==> src/rtl/fetch_sequencer_if.sv <==
// -----------------------------------------------------------------------------
// fetch_sequencer_if
// Bundles the instruction-fetch controller's hazard, redirect, memory and
// IF/ID signals. Names are prefixed from the sequencer's point of view:
//   i_stall            hazard unit: hold PC and IF/ID
//   i_branch_taken     resolved taken branch
//   i_branch_target    branch destination
//   i_jump_taken       jump / jr redirect
//   i_jump_target      jump destination
//   i_instruction      word returned by instruction memory for o_pc_result
//   o_pc_result        current fetch address
//   o_if_id_instruction, o_if_id_pc_plus4, o_if_id_valid   IF/ID register
//   o_halted           high while fetch is halted
//   o_fetch_count      number of valid instructions delivered
// Modports: master = fetch sequencer, slave = surrounding datapath / memory.
// -----------------------------------------------------------------------------
interface fetch_sequencer_if;
    logic        i_stall;
    logic        i_branch_taken;
    logic [31:0] i_branch_target;
    logic        i_jump_taken;
    logic [31:0] i_jump_target;
    logic [31:0] i_instruction;
    logic [31:0] o_pc_result;
    logic [31:0] o_if_id_instruction;
    logic [31:0] o_if_id_pc_plus4;
    logic        o_if_id_valid;
    logic        o_halted;
    logic [31:0] o_fetch_count;

    modport master (
        input  i_stall, i_branch_taken, i_branch_target,
               i_jump_taken, i_jump_target, i_instruction,
        output o_pc_result, o_if_id_instruction, o_if_id_pc_plus4,
               o_if_id_valid, o_halted, o_fetch_count
    );

    modport slave (
        output i_stall, i_branch_taken, i_branch_target,
               i_jump_taken, i_jump_target, i_instruction,
        input  o_pc_result, o_if_id_instruction, o_if_id_pc_plus4,
               o_if_id_valid, o_halted, o_fetch_count
    );
endinterface

==> src/rtl/fetch_sequencer.sv <==
// -----------------------------------------------------------------------------
// fetch_sequencer
// Instruction-fetch controller for the pipelined MIPS datapath. Owns the PC,
// presents it to a combinational instruction memory and captures the returned
// word into the IF/ID register. Handles hazard stalls, jump/branch redirects
// (one bubble) and a halt word that stops fetch until a redirect arrives.
// Ports:
//   i_clk    rising-edge clock
//   i_rst_n  asynchronous active-low reset
//   bus      fetch_sequencer_if.master (see interface header)
// Parameters:
//   RESET_PC   PC loaded at reset (bits [1:0] must be 0)
//   HALT_WORD  instruction encoding that stops fetch
// -----------------------------------------------------------------------------
module fetch_sequencer #(
    parameter logic [31:0] RESET_PC  = 32'h0000_0000,
    parameter logic [31:0] HALT_WORD = 32'hFFFF_FFFF
) (
    input  logic               i_clk,
    input  logic               i_rst_n,
    fetch_sequencer_if.master  bus
);

    typedef enum logic [1:0] {
        ST_BOOT = 2'd0,
        ST_RUN  = 2'd1,
        ST_HALT = 2'd2
    } state_t;

    state_t      r_state;
    state_t      w_state_next;

    logic [31:0] r_pc;
    logic [31:0] r_if_id_instruction;
    logic [31:0] r_if_id_pc_plus4;
    logic        r_if_id_valid;
    logic        r_halted;
    logic [31:0] r_fetch_count;

    logic [31:0] w_pc_next;
    logic [31:0] w_if_id_instruction_next;
    logic [31:0] w_if_id_pc_plus4_next;
    logic        w_if_id_valid_next;
    logic        w_halted_next;
    logic [31:0] w_fetch_count_next;

    logic [31:0] w_pc_plus4;
    logic        w_redirect;
    logic [31:0] w_redirect_pc;
    logic        w_is_halt_word;

    assign w_pc_plus4     = r_pc + 32'd4;   // 32-bit modulo: 0xFFFF_FFFC wraps to 0
    assign w_redirect     = bus.i_jump_taken | bus.i_branch_taken;
    // Jump outranks branch; target word alignment is forced by masking.
    assign w_redirect_pc  = bus.i_jump_taken ? (bus.i_jump_target   & ~32'd3)
                                             : (bus.i_branch_target & ~32'd3);
    assign w_is_halt_word = (bus.i_instruction == HALT_WORD);

    // ------------------------------------------------------------------ state
    // NOTE: sequential state uses non-blocking (<=) so every register samples
    // pre-edge values; combinational blocks use blocking (=).
    always_ff @(posedge i_clk or negedge i_rst_n) begin
        if (!i_rst_n) begin
            r_state <= ST_BOOT;
        end else begin
            r_state <= w_state_next;
        end
    end

    // ------------------------------------------------------------- next state
    // NOTE: every combinational output gets a default first so no path leaves
    // it unassigned, which would infer a latch.
    always_comb begin
        w_state_next = r_state;
        case (r_state)
            ST_BOOT: w_state_next = ST_RUN;
            ST_RUN: begin
                // Redirects and stalls keep us running; only an un-stalled,
                // un-redirected halt word stops fetch.
                if (!w_redirect && !bus.i_stall && w_is_halt_word) begin
                    w_state_next = ST_HALT;
                end
            end
            ST_HALT: begin
                if (w_redirect) begin
                    w_state_next = ST_RUN;
                end
            end
            default: w_state_next = ST_BOOT;
        endcase
    end

    // ---------------------------------------------------------------- outputs
    always_comb begin
        w_pc_next                = r_pc;
        w_if_id_instruction_next = r_if_id_instruction;
        w_if_id_pc_plus4_next    = r_if_id_pc_plus4;
        w_if_id_valid_next       = r_if_id_valid;
        w_fetch_count_next       = r_fetch_count;
        case (r_state)
            ST_BOOT: begin
                w_if_id_valid_next = 1'b0;
            end
            ST_RUN: begin
                if (w_redirect) begin
                    // Redirect beats Stall: the stalled instruction is squashed.
                    w_pc_next          = w_redirect_pc;
                    w_if_id_valid_next = 1'b0;
                end else if (bus.i_stall) begin
                    // Hold everything.
                end else if (w_is_halt_word) begin
                    w_if_id_valid_next = 1'b0;   // halt word is never forwarded
                end else begin
                    w_pc_next                = w_pc_plus4;
                    w_if_id_instruction_next = bus.i_instruction;
                    w_if_id_pc_plus4_next    = w_pc_plus4;
                    w_if_id_valid_next       = 1'b1;
                    w_fetch_count_next       = r_fetch_count + 32'd1;
                end
            end
            ST_HALT: begin
                w_if_id_valid_next = 1'b0;
                if (w_redirect) begin
                    w_pc_next = w_redirect_pc;
                end
            end
            default: begin
                w_if_id_valid_next = 1'b0;
            end
        endcase
        w_halted_next = (w_state_next == ST_HALT);
    end

    always_ff @(posedge i_clk or negedge i_rst_n) begin
        if (!i_rst_n) begin
            r_pc                <= RESET_PC;
            r_if_id_instruction <= 32'd0;
            r_if_id_pc_plus4    <= 32'd0;
            r_if_id_valid       <= 1'b0;
            r_halted            <= 1'b0;
            r_fetch_count       <= 32'd0;
        end else begin
            r_pc                <= w_pc_next;
            r_if_id_instruction <= w_if_id_instruction_next;
            r_if_id_pc_plus4    <= w_if_id_pc_plus4_next;
            r_if_id_valid       <= w_if_id_valid_next;
            r_halted            <= w_halted_next;
            r_fetch_count       <= w_fetch_count_next;
        end
    end

    assign bus.o_pc_result         = r_pc;
    assign bus.o_if_id_instruction = r_if_id_instruction;
    assign bus.o_if_id_pc_plus4    = r_if_id_pc_plus4;
    assign bus.o_if_id_valid       = r_if_id_valid;
    assign bus.o_halted            = r_halted;
    assign bus.o_fetch_count       = r_fetch_count;

endmodule

==> src/flat_wrapper.sv <==
// flat-port wrapper written by rule: the top's interface ports become plain ports
module fetch_sequencer_flat 
#(
    parameter logic [31:0] RESET_PC  = 32'h0000_0000,
    parameter logic [31:0] HALT_WORD = 32'hFFFF_FFFF
)
  (i_clk, i_rst_n, bus_i_stall, bus_i_branch_taken, bus_i_branch_target, bus_i_jump_taken, bus_i_jump_target, bus_i_instruction, bus_o_pc_result, bus_o_if_id_instruction, bus_o_if_id_pc_plus4, bus_o_if_id_valid, bus_o_halted, bus_o_fetch_count);
  fetch_sequencer_if bus_i ();
  input  logic i_clk;
  input  logic i_rst_n;
  input wire logic [$bits(bus_i.i_stall)-1:0] bus_i_stall;
  input wire logic [$bits(bus_i.i_branch_taken)-1:0] bus_i_branch_taken;
  input wire logic [$bits(bus_i.i_branch_target)-1:0] bus_i_branch_target;
  input wire logic [$bits(bus_i.i_jump_taken)-1:0] bus_i_jump_taken;
  input wire logic [$bits(bus_i.i_jump_target)-1:0] bus_i_jump_target;
  input wire logic [$bits(bus_i.i_instruction)-1:0] bus_i_instruction;
  output wire logic [$bits(bus_i.o_pc_result)-1:0] bus_o_pc_result;
  output wire logic [$bits(bus_i.o_if_id_instruction)-1:0] bus_o_if_id_instruction;
  output wire logic [$bits(bus_i.o_if_id_pc_plus4)-1:0] bus_o_if_id_pc_plus4;
  output wire logic [$bits(bus_i.o_if_id_valid)-1:0] bus_o_if_id_valid;
  output wire logic [$bits(bus_i.o_halted)-1:0] bus_o_halted;
  output wire logic [$bits(bus_i.o_fetch_count)-1:0] bus_o_fetch_count;
  assign bus_i.i_stall = bus_i_stall;
  assign bus_i.i_branch_taken = bus_i_branch_taken;
  assign bus_i.i_branch_target = bus_i_branch_target;
  assign bus_i.i_jump_taken = bus_i_jump_taken;
  assign bus_i.i_jump_target = bus_i_jump_target;
  assign bus_i.i_instruction = bus_i_instruction;
  assign bus_o_pc_result = bus_i.o_pc_result;
  assign bus_o_if_id_instruction = bus_i.o_if_id_instruction;
  assign bus_o_if_id_pc_plus4 = bus_i.o_if_id_pc_plus4;
  assign bus_o_if_id_valid = bus_i.o_if_id_valid;
  assign bus_o_halted = bus_i.o_halted;
  assign bus_o_fetch_count = bus_i.o_fetch_count;
  fetch_sequencer #(.RESET_PC(RESET_PC), .HALT_WORD(HALT_WORD)) u_core (.i_clk(i_clk), .i_rst_n(i_rst_n), .bus(bus_i));
endmodule
==> config.mk <==
export PLATFORM = ihp-sg13g2
export DESIGN_NAME = fetch_sequencer_flat
export DESIGN_NICKNAME = d
export VERILOG_FILES = /design/src/rtl/fetch_sequencer_if.sv /design/src/rtl/fetch_sequencer.sv /design/src/flat_wrapper.sv
export SDC_FILE = /design/constraint.sdc
export NUM_CORES = 1
export LEC_CHECK = 0
export ABC_AREA = 1
export BUFFER_PORTS_ARGS = -buffer_cell sg13g2_buf_2
export CORE_MARGIN = 20
export CORE_UTILIZATION = 55
export CTS_BUF_LIST = sg13g2_buf_4 sg13g2_buf_8
export DETAILED_ROUTE_END_ITERATION = 8
export PLACE_DENSITY = 0.89
export SKIP_LAST_GASP = 1
export SLEW_MARGIN = 25
export SYNTH_ARGS = -nofsm -noshare
export SYNTH_HDL_FRONTEND = slang
export SYNTH_SLANG_ARGS = --single-unit
==> constraint.sdc <==
create_clock -name i_clk -period 4.8 [get_ports i_clk]
set_input_delay 0.48 -clock i_clk [delete_from_list [all_inputs] [get_ports i_clk]]
set_output_delay 0.48 -clock i_clk [all_outputs]
set_load 0.1 [all_outputs]
Word level (Yosys, flattened, before mapping)
Index checks and enable logic that the tools add are counted.

operators by class
  reductions and logical operators = 8
  shifts and indexed selects = 0
  equal/unequal tests = 7
  bitwise operators = 4
  divide/modulo/power cells = 0
  muxes and demuxes = 13
  add/subtract/negate cells = 2
  magnitude comparators = 0
  multiply operators = 0

operators with widths
  cell                                                                      count
  32-bit 2-to-1 mux                                                         5
  32-bit one-hot mux with 2 select lines                                    1
  32-bit by 1-bit adder with 32-bit output (second input constant)          1
  32-bit by 3-bit adder with 32-bit output (second input constant)          1
  32-bit == test (second input constant)                                    1
  4-bit AND reduction                                                       2
  3-bit by 2-bit inequality test with 1-bit output (second input constant)  2
  2-bit one-hot mux with 3 select lines                                     1
  2-bit == test (second input constant)                                     2
  1-bit 2-to-1 mux                                                          4
  2-bit 2-to-1 mux                                                          2
  1-bit NOT                                                                 3
  2-bit by 1-bit == test with 1-bit output (second input constant)          1
  1-bit logical AND                                                         2
  1-bit logical NOT                                                         2
  2-bit logical NOT                                                         1
  2-bit by 1-bit inequality test with 1-bit output (second input constant)  1
  2-bit nonzero test                                                        1
  1-bit OR                                                                  1

word-level totals
  bits in read-only memories = 0
  memory bits (writable) = 0
  memories kept = 0
  latch bits = 0
  output and inout port bits = 130
  flip-flop bits (word level) = 132

Depth between registers and ports, before layout
Gate-level depths: netlist of the first run.

  depth after elaboration = 7
  gate-level depth with buffers = 18

Worst setup path before layout of the first run
OpenSTA, ideal clock, no wires.

  path type = reg-to-reg
  start point = register u_core.r_pc[2], in the netlist u_core.bus.o_pc_result[2]
  end point = register u_core.r_pc[31], in the netlist u_core.bus.o_pc_result[31]
  arrival = 2.598 ns
  cell stages (with the launch flop) = 16
  setup time = 0.121 ns
  buffers on the path = 0
  period minus slack after synthesis = 2.718 ns
  setup slack = 2.082 ns
  cell sequence = dfrbpq_1 -> nand2_2 -> nor3_2 -> nand4_1 -> nor3_2 -> nand4_1 -> nor3_2 -> nand4_1 -> nor3_2 -> nand3_1 -> nor3_2 -> nand2_1 -> nand2_1 -> nand3_1 -> nand2_1 -> nand2_1

on the way
  word-level cells in the longest chain between the ends = 5

RTL lines
  what                                      line                    text
  from (decl)                               fetch_sequencer.sv:33   logic [31:0] r_pc;
  from (signal assigned)                    fetch_sequencer.sv:143  r_pc <= w_pc_next;
  32-bit by 3-bit adder with 32-bit output  fetch_sequencer.sv:52   assign w_pc_plus4 = r_pc + 32'd4;
  32-bit 2-to-1 mux                         fetch_sequencer.sv:111  end else if (w_is_halt_word) begin
  32-bit 2-to-1 mux                         fetch_sequencer.sv:109  end else if (bus.i_stall) begin
  32-bit 2-to-1 mux                         fetch_sequencer.sv:105  if (w_redirect) begin
  32-bit one-hot mux with 2 select lines    fetch_sequencer.sv:100  case (r_state)

No other way between the ends. The select of a mux whose other input is x is not followed.
A chain may end at the register's enable or synchronous reset.

Worst setup path in the final report of the first run
  start point = register u_core.r_pc[2], in the netlist u_core.bus.o_pc_result[2]
  end point = register u_core.r_pc[28], in the netlist u_core.bus.o_pc_result[28]

The elaborated chain is that of the path after synthesis.

==> impl_metrics.ini, run 1 <==
[global_routing]
grt-ovfl-total = 0
grt_use_total_pct = 10.59
grt_pass1_wl_um = 40740
antenna_found_initial = 0
grt_pass1_vias = 5869
grt_max_degree = 17

[detailed_routing]
viasPerCell = 5.684
drtIter0Drc = 336
wl_um = 27110
wl_per_cell_um = 27.03
vias = 5701
dr.pass1.iters = 4
antenna_left = 0
drcViolationCount = 0

[critical_path]
cp.arrival_ns = 3.06
crit_buf_inv = 0
path_delay_family = simple AND/OR/NAND/NOR gates
rrSetupSlack_ns = 1.91
cp_slowest_stage_delay_ns = 0.29
worstSetupStartpoint = u_core.bus.o_pc_result[2]
path_class = flop to flop
crit_top_cell = nor3_2
cp.required_ns = 4.98
critPathSlowestCell = nand4_1
crit_fanout = 6
timing.rr.start = u_core.bus.o_pc_result[2]
cp-end-kind = flop
critPathLaunchType = flop
rr_worst_depth = 13
crit_chain = nand2_2 -> nor3_2 -> nand4_1 -> nor3_2 -> nand4_1 -> nor3_2 -> nand4_1 -> nor3_2 -> nand3_1 -> nor3_2 -> xor2_1 -> o21ai_1 -> nand2_1
r2r-end = u_core.bus.o_pc_result[28]

[final_layout]
nets = 1105
diodes = 0
syn_to_final_growth_pct = 29.39
drive_above_1_share_pct = 27.72
final_area_um2 = 14820
final_common_cell = buf_2
final_cell_mix = buf_2 (222), dfrbpq_1 (127), a21oi_1 (90)
final_cells = 1003
fill_cells = 888

[outcome]
outcome = complete, but fails checks
violations = fanout limit

[clocking]
ctsHtreeMaxLevel = 5
cts.sinks = 127
clk_pin_slew_worst_paths_ns = 0.02
cts-root-buf = buf_8
numCtsBuffers = 49
tritoncts = built
clk_latency_ns = 0.30
cts_hold_buf = 0
post_cts_resized = 0
cts_post_setup_buffers_inserted = 0
cts_buffer_depth = 3

[timing]
relSlewSlack_pct = 88.17
hold_violations = 0
finalCritPeriodShare_pct = 60.14
drv_fanout = 1
fmax_mhz = 346.4
tightest_slew_ns = 0.2967
finalSetupViolCount = 0
finalSetupTns_ns = 0
min_period_ns = 2.887
rsz0062_at_grt = no
skew_ns = 0.009520
drv_slew = 0

[power]
power_density_nw_per_um2 = 247.1
p_leak_nw = 444.5
peakVddDrop_mv = 15.28
finalPower_mw = 3.663

[placed_design]
hpwlAfterDp_um = 21630
placed_area_um2 = 13660
place_congestion = 0.5900
port_buffers = 222
dp.cells = 953

[min_path]
whs_path_depth = 1
min_to = u_core.bus.o_fetch_count[31]
hold_path.class = flop to flop
worstHoldStart = u_core.bus.o_fetch_count[31]

[floorplanning]
die_w_um = 184.3
start_util_pct = 56.88
die_h_um = 184.3
die-area_um2 = 33980
rows = 37
ios = 231
taps = 0
core_area_um2 = 20140

[synth]
synth.top_cell.area_share_pct = 54.31
ys_seq_area_share_pct = 54.31
synthTopCellsByArea = dfrbpq_1 (54%), a21oi_1 (7.1%), xnor2_1 (4.7%), mux2_1 (4.6%), nor2_1 (4.5%)
synthCells = 703
yosysWarnings = 1
synth.distinct_cells = 25
muxShareOfSynthArea_pct = 4.593
synth_compound_area_share_pct = 11.01
synth_xor_area_share_pct = 5.575
synthSimpleGateAreaFrac_pct = 18.39
yosysTopAreaCell = dfrbpq_1
synth.avg_cell_area_um2 = 16.30
ys_ff_latch = 127
synth_comb_area_leader = simple AND/OR/NAND/NOR gates
netlist_area_um2 = 11460

[run]
cap_violations = 0
## synthesized netlist by cell type
master / number
dfrbpq_1: 127
a21oi_1: 90
inv_1: 79
nor2_1: 71
nand2_1: 67
o21ai_1: 45
xnor2_1: 37
buf_1: 32
nor2b_1: 30
mux2_1: 29
nand3_1: 28
nand4_1: 15
nor3_1: 13
nor4_1: 8
xor2_1: 7
nand2b_1: 5
nor3_2: 5
and2_1: 4
a21o_1: 2
buf_2: 2
nand2_2: 2
nand3b_1: 2
a22oi_1: 1
buf_4: 1
tielo: 1
## routing by layer
| layer | wire, um | GRT usage [%] |
|---|---|---|
| Metal5 | 13 | 0 |
| Metal4 | 517 | 0.02672 |
| Metal3 | 12520 | 17.12 |
| Metal2 | 14060 | 26.28 |
## worst max-delay path by stage
stage                                  to  slack, ns  cells after the start
6_report       u_core.bus.o_pc_result[28]       1.91                     13
5_1_grt        u_core.bus.o_pc_result[31]       1.60                     15
4_1_cts        u_core.bus.o_pc_result[28]       1.89                     13
3_5_place_dp   u_core.bus.o_pc_result[28]       1.91                     13
3_3_place_gp   u_core.bus.o_pc_result[30]       2.07                     15
2_1_floorplan  u_core.bus.o_pc_result[31]       2.08                     15
## cell type report
cell class                 instances  area [um2]  area share, %
multi-input combinational        461        4532          30.58
clock buffer                      49        1156          7.797
inverter                          79       430.0          2.901
tie                                4       29.03         0.1958
clock inverter                     1       5.443        0.03672
sequential                       127        6222          41.97
timing repair buffer             282        2449          16.52
## worst reg2reg max path: cells and delay by family (launching register included)
kind | cells | stage delay, ns
compound gates | 1 | 0.11
flops | 1 | 0.24
simple gates | 11 | 2.27
xor+xnor | 1 | 0.16
## sequential cells by signal, indices dropped and copies added (netlist names)
signal                          flops
u_core.bus.o_if_id_instruction     32
u_core.r_state                      1
u_core.bus.o_if_id_valid            1
u_core.bus.o_pc_result             30
u_core.bus.o_halted                 1
u_core.bus.o_fetch_count           32
u_core.bus.o_if_id_pc_plus4        30
## logic make-up after synthesis
logic type             Yosys count
AO/OA/AOI/OAI                  138
other                            1
AND/OR/NAND/NOR                250
multiplexers                    29
XOR/XNOR                        44
buffers and inverters          114
flip-flops                     127
## through the flow
step	hold WS, ns	setup WS [ns]	utilization, %
after floorplan	0.2632	2.082	-
after global placement	0.2707	2.069	67.84
after detailed placement	0.2720	1.909	67.84
after CTS	0.2809	1.894	73.60
after global routing	0.3035	1.601	73.60
final	0.2798	1.913	73.60
## power by group
part / internal (mW) / switching [mW]
logic: 0.187 / 0.710
registers: 1.60 / 0.0709
clock network: 0.745 / 0.352
No activity file was read; power rests on OpenSTA's default activity.
==> run 2: changes to the inputs <==
- ABC_AREA: 1 -> 0
- CORE_UTILIZATION: 55 -> 53
- PLACE_DENSITY: 0.89 -> 0.85
- clock period: 4.8 -> 3 ns (I/O delays scaled with it)
==> impl_metrics.ini, run 2 <==
[clocking]
post_cts_resized = 0
clk_pin_slew_worst_paths_ns = 0.02
cts_buffer_depth = 3
cts.sinks = 127
numCtsBuffers = 49
cts_post_setup_buffers_inserted = 0
tritoncts = built
ctsHtreeMaxLevel = 5
cts-root-buf = buf_8
cts_hold_buf = 0
clk_latency_ns = 0.30

[detailed_routing]
antenna_left = 0
drcViolationCount = 0
dr.pass1.iters = 4
wl_um = 28260
wl_per_cell_um = 29.34
viasPerCell = 6.131
metal3_length_um = 13550
wl_metal2_um = 13870
vias = 5904
route.metal4.wl_um = 844
drtIter0Drc = 268

[placed_design]
place_ws_ns = 0.8737
place_congestion = 0.6082
port_buffers = 222
hpwlAfterDp_um = 22170

[final_layout]
final_common_cell = buf_2
diodes = 0
drive_above_1_share_pct = 28.56
final_cell_mix = buf_2 (222), dfrbpq_1 (127), o21ai_1 (88)
nets = 1065
syn_to_final_growth_pct = 27.73

[timing]
skew_ns = 0.005157
whs_ns = 0.2053
rsz0062_at_grt = no
finalSetupTns_ns = 0
fin_ws_ns = 1.047
drv_fanout = 1
relSlewSlack_pct = 86.67
finalCritPeriodShare_pct = 65.11
finalSetupViolCount = 0
hold_violations = 0
drv_slew = 0
fmax_mhz = 512.0
tightest_slew_ns = 0.3341
min_period_ns = 1.953

[synth]
ys_ff_latch = 127
yosysTopAreaCell = dfrbpq_1
ys_top_cells_by_count = dfrbpq_1 (127), o21ai_1 (88), nand2_1 (81)
yosysMostFrequentCell = dfrbpq_1
netlist_area_um2 = 11880
synthCells = 670
synthTopCellsByArea = dfrbpq_1 (52%), mux2_1 (7.3%), o21ai_1 (6.7%), xnor2_1 (6.1%), nand2_1 (4.9%)
yosysWarnings = 1
synth.avg_cell_area_um2 = 17.73
synth.top_cell.area_share_pct = 52.37
synth.distinct_cells = 28
ys_seq_area_share_pct = 52.37
ys_dominant_reg_cell = dfrbpq_1

[power]
power_density_nw_per_um2 = 389.4
p_leak_nw = 512.4
peakVddDrop_mv = 4.919

[critical_path]
worstSetupStartpoint = u_core.bus.o_pc_result[3]
crit_fanout = 7
crit_top_cell = nand4_1
crit_chain = and4_1 -> nand4_1 -> nor4_2 -> nand4_1 -> xnor2_1 -> o21ai_1
timing.rr.start = u_core.bus.o_pc_result[3]
critPathSlowestCell = nor4_2
r2r-end = u_core.bus.o_if_id_pc_plus4[30]
crit_end = u_core.bus.o_if_id_pc_plus4[30]
rrSetupSlack_ns = 1.05
cp-end-kind = flop
cp_slowest_stage_delay_ns = 0.36
path_delay_family = simple AND/OR/NAND/NOR gates
crit_buf_inv = 0
rr_worst_depth = 6
critPathLaunchType = flop
crit_cells = 6
path_class = flop to flop
cp.arrival_ns = 2.12
cp.required_ns = 3.16

[floorplanning]
core_area_um2 = 21440
ios = 231
die_h_um = 189.7
start_util_pct = 55.41
taps = 0
rows = 38
die-area_um2 = 35990
die_w_um = 189.7

[min_path]
hold_path.class = input port to flop
worstHoldStart = bus_i_instruction[8]

[global_routing]
grt_pass1_wl_um = 42900
grt_use_total_pct = 10.41
antenna_found_initial = 0
grt-ovfl-total = 0
grt_pass1_vias = 6084
grt_max_degree = 17

[outcome]
violations = fanout limit
outcome = complete, but fails checks

[run]
cap_violations = 0
run 2: area by class of cell:
class,count,area (um2)
Clock buffer,49,1156
Clock inverter,1,5.443
Fill cell,935,6267
Inverter,25,136.1
Multi-Input combinational cell,470,5142
Sequential cell,127,6222
Tie cell,4,29.03
Timing Repair Buffer,287,2486
run 2: power breakdown:
part	switching [mW]	internal, mW
clock	0.563	1.19
combinational	1.14	0.316
sequential	0.126	2.58
run 2: worst min path at each step:
stage,to,slack (ns),cells after the start
finish,u_core.bus.o_if_id_instruction[8],0.21,2
detailed placement,u_core.bus.o_fetch_count[31],0.27,1
global placement,u_core.bus.o_fetch_count[31],0.27,1
global route,u_core.bus.o_if_id_instruction[22],0.18,2
floorplan,u_core.r_state[0],0.26,1
CTS,u_core.bus.o_if_id_instruction[8],0.19,2
run 2: worst register-to-register path, stage delays in order, from the launching register on:
cell	delay (ns)
dfrbpq_1	0.26
and4_1	0.30
nand4_1	0.34
nor4_2	0.36
nand4_1	0.31
xnor2_1	0.17
o21ai_1	0.09
run 2: metal layers:
metal | part of all wire [%] | GRT usage (%)
Metal2 | 49 | 24.67
Metal3 | 48 | 17.62
Metal4 | 3.0 | 0.1360
Metal5 | 0 | 0
run 2: logic make-up (layout without fill, tap and decap cells):
family                    after synthesis  after routing  synth area share [%]
xor gates and xnor gates               61             61                 7.453
muxes                                  48             48                 7.331
AOI/OAI and AO/OA                     140            140                 11.34
DFF                                   127            127                 52.37
and+or+nand+nor                       221            221                 17.15
buffers and inverters                  72            362                 4.292
other                                   1              4               0.06109
run 2: metrics by stage:
step           power (mW)  cells  area, um2  util, %
2_1_floorplan       3.805    673      11900        -
3_3_place_gp        4.147    913      14010    65.36
3_5_place_dp        4.167    913      14010    65.36
4_1_cts             5.928    963      15180    70.77
5_1_grt             6.078    963      15180    70.77
6_report            5.910    963      15180    70.77
==> run 3: changes to the inputs <==
- clock period: 3 -> 1.8 ns (I/O delays scaled with it)
==> impl_metrics.ini, run 3 (same netlist as run 2, synthesis figures left out) <==
[global_routing]
antenna_found_initial = 0
grt_pass1_vias = 6219
grt_max_degree = 17
gr-usage-metal4_pct = 0.08655
grt_use_total_pct = 10.91
grt.metal3_usage_pct = 17.67
busiest_layer = Metal2
grt_use_metal2_pct = 26.90
grt_pass1_wl_um = 44670
grt-ovfl-total = 0

[timing]
fmax_mhz = 610.9
rsz0062_at_grt = no
finalCritPeriodShare_pct = 90.94
hold_violations = 0
min_period_ns = 1.637
finalSetupTns_ns = 0
drv_slew = 0
fin_ws_ns = 0.1631
finalSetupViolCount = 0
drv_fanout = 1
tightest_slew_ns = 0.3863
skew_ns = 0.009140
relSlewSlack_pct = 84.59
whs_ns = 0.08170

[clocking]
ctsHtreeMaxLevel = 5
tritoncts = built
numCtsBuffers = 49
clk_latency_ns = 0.30
cts_post_setup_buffers_inserted = 0
cts_buffer_depth = 3
cts.sinks = 127
post_cts_resized = 0
clk_pin_slew_worst_paths_ns = 0.02
cts_hold_buf = 0
cts-root-buf = buf_8

[detailed_routing]
viasPerCell = 6.075
dr.pass1.iters = 4
antenna_left = 0
drcViolationCount = 0
drtIter0Drc = 314
vias = 5984
wl_per_cell_um = 30.07
wl_um = 29620

[final_layout]
syn_to_final_growth_pct = 30.09
final_common_cell = buf_2
nets = 1084
diodes = 0
drive_above_1_share_pct = 30.76
final_cell_mix = buf_2 (236), dfrbpq_1 (120), o21ai_1 (88)
regArea_um2 = 6234
fin_util_pct = 72.08
multiInputGateArea_um2 = 5142
fill_cells = 962

[outcome]
outcome = complete, but fails checks
violations = fanout limit

[power]
power_density_nw_per_um2 = 641.0
finalPower_mw = 9.907
peakVddDrop_mv = 8.581
p_leak_nw = 492.6

[critical_path]
critPathLaunchType = flop
cp.required_ns = 1.97
cp-end-kind = flop
cp.arrival_ns = 1.81
crit_fanout = 8
path_class = flop to flop

[min_path]
hold_path.class = input port to flop

[placed_design]
port_buffers = 222
place_ws_ns = 0.1066
hpwlAfterDp_um = 23000
place_congestion = 0.6169

[floorplanning]
ios = 231
die_h_um = 189.7
die-area_um2 = 35990
start_util_pct = 55.41
die_w_um = 189.7
core_area_um2 = 21440
taps = 0
rows = 38

[run]
cap_violations = 0
==> run 3: worst paths after layout <==
check,endpoint,slack [ns],depth (start not counted),start
worst max-delay path,u_core.bus.o_fetch_count[27],0.16,6,u_core.bus.o_fetch_count[11]
worst min-delay path,u_core.bus.o_if_id_instruction[28],0.08,2,bus_i_instruction[28]
worst max register to register,u_core.bus.o_fetch_count[27],0.16,6,u_core.bus.o_fetch_count[11]
worst min register to register,u_core.bus.o_if_id_pc_plus4[2],0.28,2,u_core.bus.o_if_id_pc_plus4[2]
max in group asynchronous,u_core.bus.o_if_id_pc_plus4[8],1.09,4,i_rst_n
min in group asynchronous,u_core.bus.o_if_id_pc_plus4[14],0.23,2,i_rst_n
==> run 3: area by class of cell <==
cell class,count,area share [%]
repair buffers,306,17.70
multi-input cells,470,33.27
clock buffers,49,7.478
tie cells,4,0.1878
clock inverters,4,0.1409
flip-flops and latches,127,40.34
inverters,25,0.8805
==> run 3: per-stage QoR <==
stage	cell area (um2)	std cells
after floorplan	11920	673
after global placement	14280	932
after detailed placement	14280	932
after CTS	15460	985
after global routing	15460	985
final	15460	985
==> run 3: worst max-delay path, cell delays in order, from the launching register on <==
cell      delay (ns)
dfrbpq_1        0.23
nand4_1         0.21
nor4_1          0.24
nand4_1         0.21
nor3_2          0.26
nand4_1         0.22
xnor2_1         0.13
==> run 3: report_power, final <==
part	internal (mW)	switching, mW
logic	0.541	1.91
clock network	1.99	0.952
registers	4.30	0.210
==> run 3: metal layers <==
layer / wire (um) / up-vias / share of wire, %
Metal5: 56 / - / 0.19
Metal1: - / 3086 / -
Metal2: 14990 / 2746 / 51
Metal3: 13630 / 148 / 46
Metal4: 946 / 4 / 3.2
